===== config.mk =====
export PLATFORM = ihp-sg13g2
export DESIGN_NAME = div64_byte_host
export DESIGN_NICKNAME = d
export VERILOG_FILES = /design/src/rtl/div64_pkg.sv /design/src/rtl/div64_byte_host_shift.sv /design/src/rtl/div64_byte_host.sv
export SDC_FILE = /design/constraint.sdc
export NUM_CORES = 1
export LEC_CHECK = 0
export ABC_AREA = 1
export BUFFER_PORTS_ARGS = -buffer_cell sg13g2_buf_4
export CAP_MARGIN = 10
export CORE_UTILIZATION = 46
export DETAILED_ROUTE_END_ITERATION = 7
export GPL_TIMING_DRIVEN = 0
export PLACE_DENSITY_LB_ADDON = 0.3
export SYNTH_ARGS = -nofsm -noshare
export SYNTH_HDL_FRONTEND = slang
export SYNTH_SLANG_ARGS = --single-unit

===== constraint.sdc =====
create_clock -name clk -period 1.35 [get_ports clk]
set_input_delay 0 -clock clk [delete_from_list [all_inputs] [get_ports clk]]
set_output_delay 0 -clock clk [all_outputs]
set_load 0.05 [all_outputs]

===== src/rtl/div64_pkg.sv =====
// Shared definitions for both ends of the div64 byte-serial link.
// Latency: n/a (constants and types only).
// Backpressure: n/a.
package div64_pkg;

  localparam int BYTE_W    = 8;
  localparam int OPERAND_W = 64;
  // Bytes per transaction in each direction: two operands out, quotient+remainder back.
  localparam int NB        = 2 * OPERAND_W / BYTE_W;

  typedef enum logic [2:0] {
    IDLE,
    SEND,
    WAIT,
    RECV,
    REPORT
  } state_e;

endpackage


===== src/rtl/div64_byte_host_shift.sv =====
// Byte-granular shift register: parallel load, shifts left one byte per enable,
// new byte enters at the LSB end. Latency: 1 cycle load/shift. Backpressure: none.
// Ports: clk/rst, load_i+load_dat_i (load wins over shift), shift_i+byte_i, q_o (full contents).
module byte_shift_reg #(
  parameter int W      = 2 * div64_pkg::OPERAND_W,
  parameter int BYTE_W = div64_pkg::BYTE_W
) (
  input  logic              clk,
  input  logic              rst,
  input  logic              load_i,
  input  logic [W-1:0]      load_dat_i,
  input  logic              shift_i,
  input  logic [BYTE_W-1:0] byte_i,
  output logic [W-1:0]      q_o
);

  logic [W-1:0] q_q;

  always_ff @(posedge clk) begin
    if (rst) begin
      q_q <= '0;
    end else if (load_i) begin
      q_q <= load_dat_i;
    end else if (shift_i) begin
      q_q <= {q_q[W-BYTE_W-1:0], byte_i};
    end
  end

  assign q_o = q_q;

endmodule


===== src/rtl/div64_byte_host.sv =====
// Host end of the div64 link: serializes {a,b} MSB-first, collects quotient/remainder bytes.
// Latency: bytes out on cycles 1..NB after accepted start; res_valid 1 cycle after last rx byte.
// Backpressure: start ignored while busy; rx gaps tolerated up to TIMEOUT_CYC idle cycles.
// Ports: clk/rst; start,a_in,b_in,busy (request side); tx_data/tx_valid, rx_data/rx_valid, div_err
// (divider side); quotient, remainder, res_valid, err, timeout (result side).
module div64_byte_host #(
  parameter int OPERAND_W   = div64_pkg::OPERAND_W,
  parameter int BYTE_W      = div64_pkg::BYTE_W,
  parameter int TIMEOUT_CYC = 1023
) (
  input  logic                 clk,
  input  logic                 rst,
  input  logic                 start,
  input  logic [OPERAND_W-1:0] a_in,
  input  logic [OPERAND_W-1:0] b_in,
  output logic                 busy,
  output logic [BYTE_W-1:0]    tx_data,
  output logic                 tx_valid,
  input  logic [BYTE_W-1:0]    rx_data,
  input  logic                 rx_valid,
  input  logic                 div_err,
  output logic [OPERAND_W-1:0] quotient,
  output logic [OPERAND_W-1:0] remainder,
  output logic                 res_valid,
  output logic                 err,
  output logic                 timeout
);

  import div64_pkg::*;

  localparam int W2     = 2 * OPERAND_W;
  localparam int NUM_B  = W2 / BYTE_W;
  localparam int BCNT_W = (NUM_B > 1) ? $clog2(NUM_B) : 1;
  localparam int TCNT_W = $clog2(TIMEOUT_CYC + 1);

  localparam logic [BCNT_W-1:0] LAST_B  = BCNT_W'(NUM_B - 1);
  localparam logic [TCNT_W-1:0] TMO_LIM = TCNT_W'(TIMEOUT_CYC);

  state_e                state_q, state_d;
  logic [BCNT_W-1:0]     bcnt_q, bcnt_d;
  logic [TCNT_W-1:0]     tcnt_q, tcnt_d;
  logic [TCNT_W-1:0]     tcnt_inc;
  logic                  err_q, err_d;
  logic                  tmo_q, tmo_d;
  logic [OPERAND_W-1:0]  quo_q, quo_d;
  logic [OPERAND_W-1:0]  rem_q, rem_d;

  logic                  tx_load;
  logic                  tx_shift;
  logic                  rx_cap;
  logic [W2-1:0]         tx_q;
  logic [W2-1:0]         rx_q;
  logic [W2-1:0]         rx_nxt;

  // Operand serializer: top byte is always the next byte on the wire.
  byte_shift_reg #(.W(W2), .BYTE_W(BYTE_W)) u_tx_ser (
    .clk        (clk),
    .rst        (rst),
    .load_i     (tx_load),
    .load_dat_i ({a_in, b_in}),
    .shift_i    (tx_shift),
    .byte_i     ('0),
    .q_o        (tx_q)
  );

  // Result deserializer: cleared on accept so a timed-out transaction reports
  // only the bytes that actually arrived.
  byte_shift_reg #(.W(W2), .BYTE_W(BYTE_W)) u_rx_des (
    .clk        (clk),
    .rst        (rst),
    .load_i     (tx_load),
    .load_dat_i ('0),
    .shift_i    (rx_cap),
    .byte_i     (rx_data),
    .q_o        (rx_q)
  );

  // Value the deserializer will hold after this edge; lets the result registers
  // be valid in the same cycle res_valid is raised, including the final byte.
  assign rx_nxt   = rx_cap ? {rx_q[W2-BYTE_W-1:0], rx_data} : rx_q;
  assign tcnt_inc = tcnt_q + 1'b1;

  always_comb begin
    state_d   = state_q;
    bcnt_d    = bcnt_q;
    tcnt_d    = tcnt_q;
    err_d     = err_q;
    tmo_d     = tmo_q;
    quo_d     = quo_q;
    rem_d     = rem_q;
    tx_load   = 1'b0;
    tx_shift  = 1'b0;
    rx_cap    = 1'b0;
    busy      = 1'b1;
    tx_valid  = 1'b0;
    res_valid = 1'b0;

    unique case (state_q)
      IDLE: begin
        busy = 1'b0;
        if (start) begin
          tx_load = 1'b1;
          err_d   = 1'b0;
          tmo_d   = 1'b0;
          bcnt_d  = '0;
          tcnt_d  = '0;
          state_d = SEND;
        end
      end

      SEND: begin
        tx_valid = 1'b1;
        tx_shift = 1'b1;
        if (bcnt_q == LAST_B) begin
          bcnt_d  = '0;
          tcnt_d  = '0;
          state_d = WAIT;
        end else begin
          bcnt_d = bcnt_q + 1'b1;
        end
      end

      WAIT, RECV: begin
        err_d = err_q | div_err;
        if (rx_valid) begin
          rx_cap = 1'b1;
          tcnt_d = '0;
          if (state_q == RECV && bcnt_q == LAST_B) begin
            bcnt_d  = '0;
            state_d = REPORT;
          end else begin
            bcnt_d  = bcnt_q + 1'b1;
            state_d = RECV;
          end
        end else begin
          // Counter stops at the limit, so it never wraps.
          tcnt_d = tcnt_inc;
          if (tcnt_inc == TMO_LIM) begin
            tmo_d   = 1'b1;
            state_d = REPORT;
          end
        end
      end

      REPORT: begin
        res_valid = 1'b1;
        state_d   = IDLE;
      end

      default: begin
        state_d = IDLE;
      end
    endcase

    if (state_d == REPORT && state_q != REPORT) begin
      quo_d = rx_nxt[W2-1:OPERAND_W];
      rem_d = rx_nxt[OPERAND_W-1:0];
    end
  end

  always_ff @(posedge clk) begin
    if (rst) begin
      state_q <= IDLE;
      bcnt_q  <= '0;
      tcnt_q  <= '0;
      err_q   <= 1'b0;
      tmo_q   <= 1'b0;
      quo_q   <= '0;
      rem_q   <= '0;
    end else begin
      state_q <= state_d;
      bcnt_q  <= bcnt_d;
      tcnt_q  <= tcnt_d;
      err_q   <= err_d;
      tmo_q   <= tmo_d;
      quo_q   <= quo_d;
      rem_q   <= rem_d;
    end
  end

  assign tx_data   = tx_valid ? tx_q[W2-1 -: BYTE_W] : '0;
  assign quotient  = quo_q;
  assign remainder = rem_q;
  assign err       = err_q;
  assign timeout   = tmo_q;

endmodule

==> flow_summary_export.csv, run 1 <==
group,metric,value,unit
cts,tritoncts.num_buffers,60,
floorplan,die_width,311,µm
cells_and_area,area.growth.synth_to_final,48.9,%
synth,netlist.top_cell.by_area,"sg13g2_dfrbpq_1",
detailed_routing,drt.antenna.violating_nets,0,
cts,clock_root_cell,"sg13g2_buf_8",
sta,clock.fmax,528,MHz
detailed_routing,drt-pass1-iter-count,5,
sta,tightestPinTransition,0.366,ns
worst_setup_path,cp-end-kind,"flip-flop",
cts,clock_sink_count,403,
synth,syn_avg_cell_area,17.1,µm²
worst_setup_path,setup.worst_path.start,"tcnt_q[2]",
synth,number_of_instances_in_the_synthesized_netlist,2054,
synth,synth-seq-area-share,0.563,
synth,mappedNetlistArea,35100,µm²
placed_design,dp_hpwl,62.9,mm
sta,min_period,1.89,ns
cells_and_area,final_layout_size_suffix_gt1_frac,0.246,
cells_and_area,n_antenna_cell,0,
worst_setup_path,endpoint,"remainder[33]",
status,status,"complete, but fails checks",
power_and_ir_drop,ir_worst_vdd,34.3,mV
global_route,gr-usage-metal3,0.173,
worst_setup_path,critPathSlowestCell,"sg13g2_dfrbpq_2",
floorplan,placeable_core_region,75000,µm²
worst_setup_path,critical_path.cell_chain,"nand2_2 -> nor2_2 -> buf_2 -> buf_8 -> xnor2_1 -> nand2_1 -> nor2_2 -> nand3_1 -> buf_4 -> nand2_2 -> buf_8 -> buf_16 -> buf_4 -> buf_2 -> nand3_1 -> nand2_1 -> nor2b_2",
sta,max_slew_headroom,0.854,
worst_setup_path,crit_type,"reg -> reg",
sta,setup-tns-final,-65.55,ns
synth,netlist-cell-type-count,25,
placed_design,routabilityCongestion,0.569,
cells_and_area,final_nets,3346,
worst_setup_path,worst_path_fanout_max,8,
global_route,antenna_found_initial,0,
cts,clk-insertion-delay-late,0.35,ns
floorplan,floorplan.die.height,311,µm
global_route,pin_count_of_the_biggest_net_entering_global_routing,11,
global_route,first_global_vias,17990,
detailed_routing,avg_wl_per_cell,27.7,µm
sta,setup_clock_skew_after_layout,0.00657,ns
detailed_routing,route.detailed.vias_per_inst,5.52,
worst_setup_path,worst_r2r_path_depth,17,
cts,clock_tree.buffer_depth,3,
global_route,global_route.peak_usage_layer,"Metal2",
synth,synth_top_cell_area_share,0.563,
worst_setup_path,critPathLaunchType,"flip-flop",
worst_setup_path,reg2reg_setup_slack,-0.54,ns
detailed_routing,count_of_vias_placed_by_the_detailed_router,17706,
floorplan,rows,72,
synth,synth.most_common_cell,"sg13g2_dfrbpq_1",
sta,number_of_max_slew_violations_in_the_final_report,0,
detailed_routing,remaining_drc_errors,0,
global_route,gr-total-overflow,0,
floorplan,die_outline_area,96800,µm²
floorplan,initial_core_util,0.468,
global_route,grtUsagemetal2,0.295,
job,drv.max_cap_violation_count,0,
synth,synth_area_leaders,"sg13g2_dfrbpq_1 (56%), sg13g2_nor2_1 (6.7%), sg13g2_nor2b_1 (6.3%)",
worst_hold_path,min_path_type,"in -> reg",
worst_setup_path,critical_path.reg2reg.startpoint,"tcnt_q[2]",
global_route,global_route.usage.total,0.115,
sta,rsz0062_at_grt,"yes",
global_route,grt_use_metal4,0.00434,
worst_setup_path,timing.critical_path.slowest_cell_delay,0.20,ns
power_and_ir_drop,power.leakage,1.94,µW
detailed_routing,drt-total-wl,88.9,mm
power_and_ir_drop,finalPower,28800,µW
synth,ys.flop_type,"sg13g2_dfrbpq_1",
worst_setup_path,crit_path_required_time,1.58,ns
synth,ys_seq_elements,403,
cts,clk_pin_slew_worst_paths,0.03,ns
detailed_routing,drtIter0Drc,1228,
floorplan,tapcell.inserted,0,
global_route,grt_first_pass_wirelength,131,mm
sta,min_period_over_period,1.40,
cells_and_area,non_filler_instances,3209,
synth,synth_common_cells,"sg13g2_dfrbpq_1 (403), sg13g2_nor2_1 (325), sg13g2_nor2b_1 (242)",
cts,tritoncts_clock_tree,"done",
placed_design,port-buffer-count,279,
status,failed_checks,"setup timing",
worst_setup_path,worst_r2r_endpoint,"remainder[33]",
sta,pins_over_their_fanout_limit,0,
placed_design,placed_cells,2889,
floorplan,floorplan.io_pins,282,
cts,htree_num_levels,3,
sta,finalWorstSetupSlack,-0.545,ns
cells_and_area,fillers,3188,
sta,timing.final.setup_violations,141,
worst_setup_path,critical_path_arrival,2.13,ns
synth,yosys_warnings,1,
power_and_ir_drop,power_density,552,nW/µm²
sta,report.final.hold_viol_count,0,
-- report_power, final --
| part | switching (µW) | internal, µW |
|---|---|---|
| clock network | 3500 | 6580 |
| registers | 118 | 16500 |
| logic | 1020 | 1080 |
-- state kept, by name, indices dropped and copies added (netlist names) --
| signal | flops |
|---|---|
| err | 1 |
| tcnt_q | 10 |
| state_q | 3 |
| quotient | 64 |
| timeout | 1 |
| bcnt_q | 4 |
| remainder | 64 |
| u_tx_ser.q_o | 128 |
| u_rx_des.q_o | 128 |
-- area by class of cell --
cell class	count	area, µm²	share of cell area
Inverter	93	539	0.0103
Timing Repair Buffer	694	10800	0.206
Tie cell	403	2920	0.0560
Multi-Input combinational cell	1388	13200	0.252
Clock buffer	66	2800	0.0536
Buffer	162	2280	0.0437
Sequential cell	403	19800	0.378
-- critical path, delay by kind of cell (launching register included) --
kind / cells / cell delay (ns)
buffers and inverters: 7 / 0.69
DFF: 1 / 0.20
and+or+nand+nor: 9 / 0.77
xor gates and xnor gates: 1 / 0.13
-- worst min path at each step --
stage	end	startpoint	cells past startpoint
finish	tcnt_q[3]	rst	4
global placement	u_tx_ser.q_o[3]	b_in[3]	3
CTS	state_q[0]	start	4
detailed placement	u_tx_ser.q_o[3]	b_in[3]	3
global route	u_tx_ser.q_o[119]	rst	3
floorplan	u_tx_ser.q_o[0]	b_in[0]	2
-- layout by cell type (no fill, tap or decap), drive strengths merged --
master / count
a21oi: 97
nand2: 241
nor2b: 243
a221oi: 120
dlygate4sd3: 139
xnor2: 1
buf: 783
nand3: 135
inv: 93
dfrbpq: 403
nor3: 10
o21ai: 78
nor2: 327
tiehi: 403
a21o: 1
nand2b: 133
nand4: 2
-- per-stage QoR --
step / instance area (µm²) / setup slack (ns) / util / hold slack [ns]
final: 52200 / -0.545 / 0.696 / 0.0532
after floorplan: 38000 / -0.0994 / - / 0.114
after global placement: 42000 / -0.332 / 0.561 / 0.184
after detailed placement: 43200 / -1.46 / 0.576 / 0.188
after CTS: 51000 / -0.396 / 0.680 / 0.00329
after global routing: 52200 / -0.652 / 0.696 / 0.0362
-- routing by layer --
metal | wire, µm | up-vias | share of wire
Metal4 | 4480 | 0 | 0.050
Metal5 | 0 | - | 0
Metal1 | - | 9004 | -
Metal2 | 47500 | 8048 | 0.53
Metal3 | 36900 | 654 | 0.42
-- repair_timing --
action / 4_1_cts / 5_1_grt
pin swaps: 23 / 24
resized for setup: 305 / 161
endpoints found under the setup margin: 404 / 322
gates cloned: 0 / 0
hold buffers: 139 / 0
endpoints found under the hold margin: 143 / 0
setup buffers: 123 / 43
-- kinds of logic after synthesis --
kind of cell / share of synthesized area
AND/OR/NAND/NOR: 0.270
flip-flops: 0.563
AO/OA/AOI/OAI: 0.0953
buffers and inverters: 0.0716
XOR/XNOR: 0.000414
other: 0.000207
(Power assumes the default switching activity.)
==> inputs of run 2 (changes only) <==
--- a/config.mk
+++ b/config.mk
@@ -8,7 +8,7 @@
 export ABC_AREA = 1
 export BUFFER_PORTS_ARGS = -buffer_cell sg13g2_buf_4
 export CAP_MARGIN = 10
-export CORE_UTILIZATION = 46
+export CORE_UTILIZATION = 45
 export DETAILED_ROUTE_END_ITERATION = 7
 export GPL_TIMING_DRIVEN = 0
 export PLACE_DENSITY_LB_ADDON = 0.3
==> run 2 against run 1 <==
The run still ends with setup timing unresolved. First-iteration DRC count fell by 6.6%. Via count decreased by 0.95%. Clock power up 6%. Power is 2.5% higher. Clock skew grew 0.0017 ns. Non-clock buffer count is 9 lower. Setup slack improved by 0.064 ns. Sequential share of layout area is 0.41 points lower. Clock-buffer cell count is the same. Routed wire length increased by 1.0%. Cell area grew 1.1%. Largest power group unchanged.
==> flow_summary_export.csv, run 2 (same netlist as run 1, synthesis figures left out) <==
group,metric,value,unit
global_route,gr-total-overflow,0,
floorplan,placeable_core_region,77000,µm²
placed_design,routabilityCongestion,0.571,
worst_setup_path,critical_path_buf_inv_count,7,
worst_setup_path,worst_path_fanout_max,8,
status,failed_checks,"setup timing",
job,drv.max_cap_violation_count,0,
global_route,global_route.usage.total,0.113,
cts,clk-insertion-delay-late,0.28,ns
cells_and_area,final_layout_size_suffix_gt1_frac,0.256,
worst_setup_path,critical_path.reg2reg.startpoint,"tcnt_q[1]",
global_route,antenna_found_initial,0,
worst_setup_path,worst_r2r_path_depth,16,
worst_setup_path,critPathLaunchType,"flip-flop",
sta,min_period,1.83,ns
detailed_routing,top_routing_layer_used,"Metal5",
cts,htree_num_levels,3,
cells_and_area,layout_commonest_cell,"sg13g2_tiehi",
sta,report.final.hold_viol_count,0,
cts,clock_root_cell,"sg13g2_buf_16",
sta,hold_ws,0.104,ns
detailed_routing,routed_length_on_metal4,4.53,mm
worst_setup_path,critical_path_arrival,1.99,ns
sta,finalWorstSetupSlack,-0.481,ns
worst_setup_path,critical_path.cell_chain,"nand2_2 -> buf_2 -> nor3_2 -> nand4_1 -> nand2_1 -> nand3_1 -> buf_4 -> nand2_2 -> nand2_2 -> buf_16 -> buf_1 -> buf_16 -> buf_16 -> buf_16 -> nand2b_2 -> nor2b_2",
worst_setup_path,crit_type,"reg -> reg",
worst_setup_path,crit_top_cell,"sg13g2_buf_16",
cells_and_area,n_antenna_cell,0,
floorplan,floorplan.die.height,314,µm
worst_setup_path,reg2reg_setup_slack,-0.48,ns
worst_hold_path,number_of_cells_traversed_by_the_worst_hold_path,4,
worst_hold_path,hold_path_origin,"rst",
global_route,first_global_vias,17961,
floorplan,die_width,314,µm
detailed_routing,count_of_vias_placed_by_the_detailed_router,17537,
floorplan,die_outline_area,98700,µm²
detailed_routing,drt-total-wl,89.8,mm
detailed_routing,detailed_routed_wire_length_on_metal3,37.7,mm
detailed_routing,route.detailed.vias_per_inst,5.48,
worst_setup_path,timing.critical_path.slowest_cell_delay,0.19,ns
power_and_ir_drop,ir_worst_vdd,14.5,mV
detailed_routing,drt.antenna.violating_nets,0,
worst_hold_path,min_delay_worst_endpoint,"tcnt_q[6]",
floorplan,initial_core_util,0.456,
sta,setup_clock_skew_after_layout,0.00828,ns
placed_design,pre_cts_setup_slack,-1.41,ns
sta,number_of_max_slew_violations_in_the_final_report,0,
cts,clock_tree.buffer_depth,3,
placed_design,dp_hpwl,63.5,mm
sta,rsz0062_at_grt,"yes",
floorplan,tapcell.inserted,0,
power_and_ir_drop,power_density,559,nW/µm²
detailed_routing,drtIter0Drc,1147,
cts,tritoncts_clock_tree,"done",
global_route,grt_first_pass_wirelength,130,mm
worst_setup_path,worst_path_dominant_cell_family,"simple AND/OR/NAND/NOR gates",
sta,tightestPinTransition,0.342,ns
cells_and_area,final_nets,3337,
worst_hold_path,min_path_type,"in -> reg",
power_and_ir_drop,power.leakage,2.04,µW
sta,clock.fmax,546,MHz
sta,timing.final.setup_violations,195,
cts,tritoncts.num_buffers,60,
sta,pins_over_their_fanout_limit,0,
worst_setup_path,critPathSlowestCell,"sg13g2_dfrbpq_2",
worst_setup_path,crit_path_required_time,1.51,ns
global_route,pin_count_of_the_biggest_net_entering_global_routing,11,
detailed_routing,drt-pass1-iter-count,5,
status,status,"complete, but fails checks",
worst_setup_path,cp-end-kind,"flip-flop",
cells_and_area,mostFrequentLayoutCells,"sg13g2_tiehi (403), sg13g2_dfrbpq_1 (397), sg13g2_buf_4 (312), sg13g2_nor2_1 (311), sg13g2_nand2_1 (220)",
cells_and_area,area.growth.synth_to_final,50.5,%
detailed_routing,remaining_drc_errors,0,
floorplan,floorplan.io_pins,282,
cts,clock_sink_count,403,
placed_design,port-buffer-count,279,
floorplan,rows,73,
cts,clk_pin_slew_worst_paths,0.03,ns
detailed_routing,avg_wl_per_cell,28.1,µm
detailed_routing,wirelength_metal2,47.6,mm
sta,max_slew_headroom,0.864,
worst_setup_path,worst_r2r_endpoint,"quotient[17]",
sta,min_period_over_period,1.36,
## run 2: changes by cell type in the layout (fill, tap and decap cells not counted), moves of 3 or more
| cell | change |
|---|---|
| sg13g2_nor2b_2 | +8 |
| sg13g2_buf_16 | +4 |
| sg13g2_nor2_2 | +6 |
| sg13g2_buf_2 | -19 |
| sg13g2_buf_1 | -20 |
| sg13g2_buf_8 | +28 |
| sg13g2_inv_4 | +3 |
| sg13g2_nor2_1 | -6 |
| sg13g2_nor2b_1 | -8 |
## run 2: where the power goes
part	internal (µW)	total, µW	switching [µW]
sequential	16500	16600	120
clock	7100	10700	3620
combinational	1140	2160	1020
## run 2: final cells by class
type | count | area (µm²)
Sequential cell | 403 | 19800
Buffer | 156 | 2420
Multi-Input combinational cell | 1388 | 13200
Inverter | 93 | 541
Clock buffer | 66 | 2990
Tie cell | 403 | 2920
Timing Repair Buffer | 691 | 10900
Fill cell | 3319 | 24200
## run 2: routing by layer
metal,track usage,vias up
Metal5,0,-
Metal4,0.00358,11
Metal3,0.174,641
Metal2,0.283,7915
Metal1,-,8970
## run 2: repair_timing
item                                    4_1_cts  5_1_grt
resized for setup                           284      277
endpoints found under the hold margin       137        0
hold buffers                                137        0
pin swaps                                    18       34
endpoints found under the setup margin      408      367
setup buffers                                72      102
## run 2: worst reg2reg max path, stage by stage (launching register included)
cell	delay (ns)
sg13g2_dfrbpq_2	0.19
sg13g2_nand2_2	0.08
sg13g2_buf_2	0.10
sg13g2_nor3_2	0.13
sg13g2_nand4_1	0.17
sg13g2_nand2_1	0.08
sg13g2_nand3_1	0.10
sg13g2_buf_4	0.11
sg13g2_nand2_2	0.06
sg13g2_nand2_2	0.11
sg13g2_buf_16	0.11
sg13g2_buf_1	0.10
sg13g2_buf_16	0.09
sg13g2_buf_16	0.07
sg13g2_buf_16	0.08
sg13g2_nand2b_2	0.03
sg13g2_nor2b_2	0.10
## run 2: worst max path at each step
stage	start	endpoint	cells after the start	slack, ns
2_1_floorplan	tcnt_q[1]	quotient[0]	15	-0.1
3_3_place_gp	tcnt_q[1]	remainder[37]	16	-0.33
3_5_place_dp	tcnt_q[1]	quotient[43]	17	-1.41
4_1_cts	tcnt_q[0]	quotient[52]	18	-0.41
5_1_grt	tcnt_q[0]	quotient[17]	16	-0.56
6_report	tcnt_q[1]	quotient[17]	16	-0.48
## run 2: stage by stage
step	area, µm²	instances	total power, µW	TNS [ns]	utilization
global placement	42000	2735	18000	-68.41	0.546
finish	52800	3200	29500	-53.65	0.686
detailed placement	43200	2889	18100	-235.63	0.561
CTS	50600	3154	29200	-50.21	0.658
global route	52800	3200	30200	-76.86	0.686
floorplan	38000	2456	17500	-10.65	-
==> inputs of run 3 (changes only) <==
--- a/config.mk
+++ b/config.mk
@@ -8,7 +8,9 @@
 export ABC_AREA = 1
 export BUFFER_PORTS_ARGS = -buffer_cell sg13g2_buf_4
 export CAP_MARGIN = 10
-export CORE_UTILIZATION = 45
+export CELL_PAD_IN_SITES_DETAIL_PLACEMENT = 1
+export CELL_PAD_IN_SITES_GLOBAL_PLACEMENT = 1
+export CORE_UTILIZATION = 42
 export DETAILED_ROUTE_END_ITERATION = 7
 export GPL_TIMING_DRIVEN = 0
 export PLACE_DENSITY_LB_ADDON = 0.3
==> run 3 against run 2 <==
The flow still finishes with violations (setup timing). Clock skew increased by 0.0028 ns. Setup slack got worse by 0.24 ns. Highest routed layer unchanged. Combinational power rose by 28%. Largest power group unchanged.
==> flow_summary_export.csv, run 3 (same netlist as run 1, synthesis figures left out) <==
group,metric,value,unit
sta,finalWorstSetupSlack,-0.725,ns
placed_design,pre_cts_setup_slack,-1.52,ns
sta,setup-tns-final,-79.94,ns
global_route,pin_count_of_the_biggest_net_entering_global_routing,11,
worst_setup_path,critPathLaunchType,"flip-flop",
cts,tritoncts_clock_tree,"done",
worst_setup_path,critical_path_arrival,2.24,ns
worst_setup_path,worst_path_fanout_max,3,
cts,clk-insertion-delay-late,0.29,ns
floorplan,floorplan.io_pins,282,
placed_design,port-buffer-count,279,
detailed_routing,remaining_drc_errors,0,
floorplan,initial_core_util,0.423,
sta,setup_clock_skew_after_layout,0.0111,ns
worst_setup_path,cp-end-kind,"flip-flop",
worst_setup_path,crit_type,"reg -> reg",
global_route,grt_first_pass_wirelength,152,mm
sta,min_period,2.08,ns
sta,rsz0062_at_grt,"yes",
cts,tritoncts.num_buffers,60,
global_route,first_global_vias,19358,
sta,tightestPinTransition,0.442,ns
placed_design,routabilityCongestion,0.554,
floorplan,floorplan.die.height,324,µm
status,status,"complete, but fails checks",
cts,clk_pin_slew_worst_paths,0.03,ns
sta,max_slew_headroom,0.824,
power_and_ir_drop,power_density,558,nW/µm²
global_route,gr-total-overflow,0,
placed_design,dp_hpwl,69.9,mm
cts,htree_num_levels,3,
detailed_routing,drt-total-wl,115,mm
job,drv.max_cap_violation_count,0,
cells_and_area,n_antenna_cell,0,
power_and_ir_drop,finalPower,30400,µW
sta,report.final.hold_viol_count,0,
sta,timing.final.setup_violations,244,
sta,min_period_over_period,1.54,
detailed_routing,drt.antenna.violating_nets,0,
detailed_routing,drt-pass1-iter-count,5,
cells_and_area,final_nets,3393,
cts,clock_sink_count,403,
global_route,global_route.usage.total,0.127,
cells_and_area,fillers,5014,
cells_and_area,layout_commonest_cell,"sg13g2_tiehi",
detailed_routing,count_of_vias_placed_by_the_detailed_router,19223,
cells_and_area,mostFrequentLayoutCells,"sg13g2_tiehi (403), sg13g2_dfrbpq_1 (395), sg13g2_nor2_1 (312), sg13g2_buf_4 (307), sg13g2_nand2_1 (212)",
detailed_routing,route.detailed.vias_per_inst,5.90,
detailed_routing,avg_wl_per_cell,35.3,µm
sta,hold_ws,0.0929,ns
cells_and_area,layout.core_utilization,0.657,
power_and_ir_drop,ir_worst_vdd,11.2,mV
worst_hold_path,min_path_type,"in -> reg",
global_route,antenna_found_initial,0,
floorplan,placeable_core_region,82900,µm²
sta,pins_over_their_fanout_limit,0,
floorplan,die_outline_area,105000,µm²
worst_setup_path,crit_path_required_time,1.51,ns
cts,clock_tree.buffer_depth,3,
cts,clock_root_cell,"sg13g2_buf_16",
power_and_ir_drop,power.leakage,1.94,µW
sta,clock.fmax,482,MHz
sta,number_of_max_slew_violations_in_the_final_report,0,
cells_and_area,final_layout_size_suffix_gt1_frac,0.275,
detailed_routing,drtIter0Drc,1498,
cells_and_area,area.growth.synth_to_final,55.2,%
floorplan,rows,76,
status,failed_checks,"setup timing",
floorplan,die_width,324,µm
floorplan,tapcell.inserted,0,
==> run 3: cell types whose count changed in the layout (fill, tap and decap cells not counted), sizes merged <==
| cell | before | now |
|---|---|---|
| dlygate4sd3 | 137 | 136 |
| buf | 776 | 833 |
==> run 3: metrics by stage <==
stage               instance area (µm²)  instances
floorplan                         38000       2456
global placement                  42000       2735
detailed placement                43200       2889
CTS                               51200       3184
global route                      54500       3256
finish                            54500       3256
==> run 3: routing by layer <==
layer / vias up / wire [µm] / track usage
Metal5: - / 104 / 0
Metal4: 13 / 7850 / 0.00577
Metal3: 810 / 43600 / 0.180
Metal2: 9297 / 63500 / 0.337
Metal1: 9103 / - / -
==> run 3: cell type report <==
cell class,instances,area (µm²),share of cell area
sequential,403,19800,0.363
multi-input combinational,1388,13300,0.245
timing repair buffer,750,12300,0.226
clock buffer,66,2990,0.0550
tie,403,2920,0.0537
buffer,153,2570,0.0471
inverter,93,568,0.0104
==> run 3: where the power goes <==
part           switching, µW  total [µW]  internal, µW
Clock                   3860       11000          7100
Sequential               145       16700         16500
Combinational           1290        2760          1470
==> run 3: worst max-delay path, stage by stage (launching register included) <==
cell and delay (ns):
sg13g2_dfrbpq_1 0.20, sg13g2_nand2_2 0.09, sg13g2_inv_1 0.11, sg13g2_nand3_1 0.15, sg13g2_buf_2 0.12, sg13g2_nand2b_2 0.05
sg13g2_buf_1 0.08, sg13g2_buf_1 0.06, sg13g2_buf_1 0.06, sg13g2_buf_1 0.06, sg13g2_buf_1 0.07, sg13g2_buf_1 0.06
sg13g2_buf_1 0.06, sg13g2_buf_1 0.07, sg13g2_buf_1 0.07, sg13g2_buf_1 0.06, sg13g2_buf_1 0.07, sg13g2_buf_1 0.09
sg13g2_buf_1 0.09, sg13g2_buf_1 0.08, sg13g2_buf_1 0.08, sg13g2_nand3_1 0.08, sg13g2_a21oi_1 0.08
==> run 3: final timing paths <==
path | start | endpoint | slack [ns] | depth (start not counted)
worst max-delay path | tcnt_q[6] | tcnt_q[7] | -0.73 | 22
worst min-delay path | rx_valid | tcnt_q[7] | 0.09 | 4
worst max register to register | tcnt_q[6] | tcnt_q[7] | -0.73 | 22
worst min register to register | err | err | 0.28 | 2
==> run 3: timing repair <==
| item | 4_1_cts | 5_1_grt |
|---|---|---|
| endpoints found under the setup margin | 407 | 358 |
| pin swaps | 23 | 59 |
| resized for setup | 322 | 378 |
| hold buffers | 136 | 0 |
| endpoints found under the hold margin | 136 | 0 |
| setup buffers | 116 | 116 |
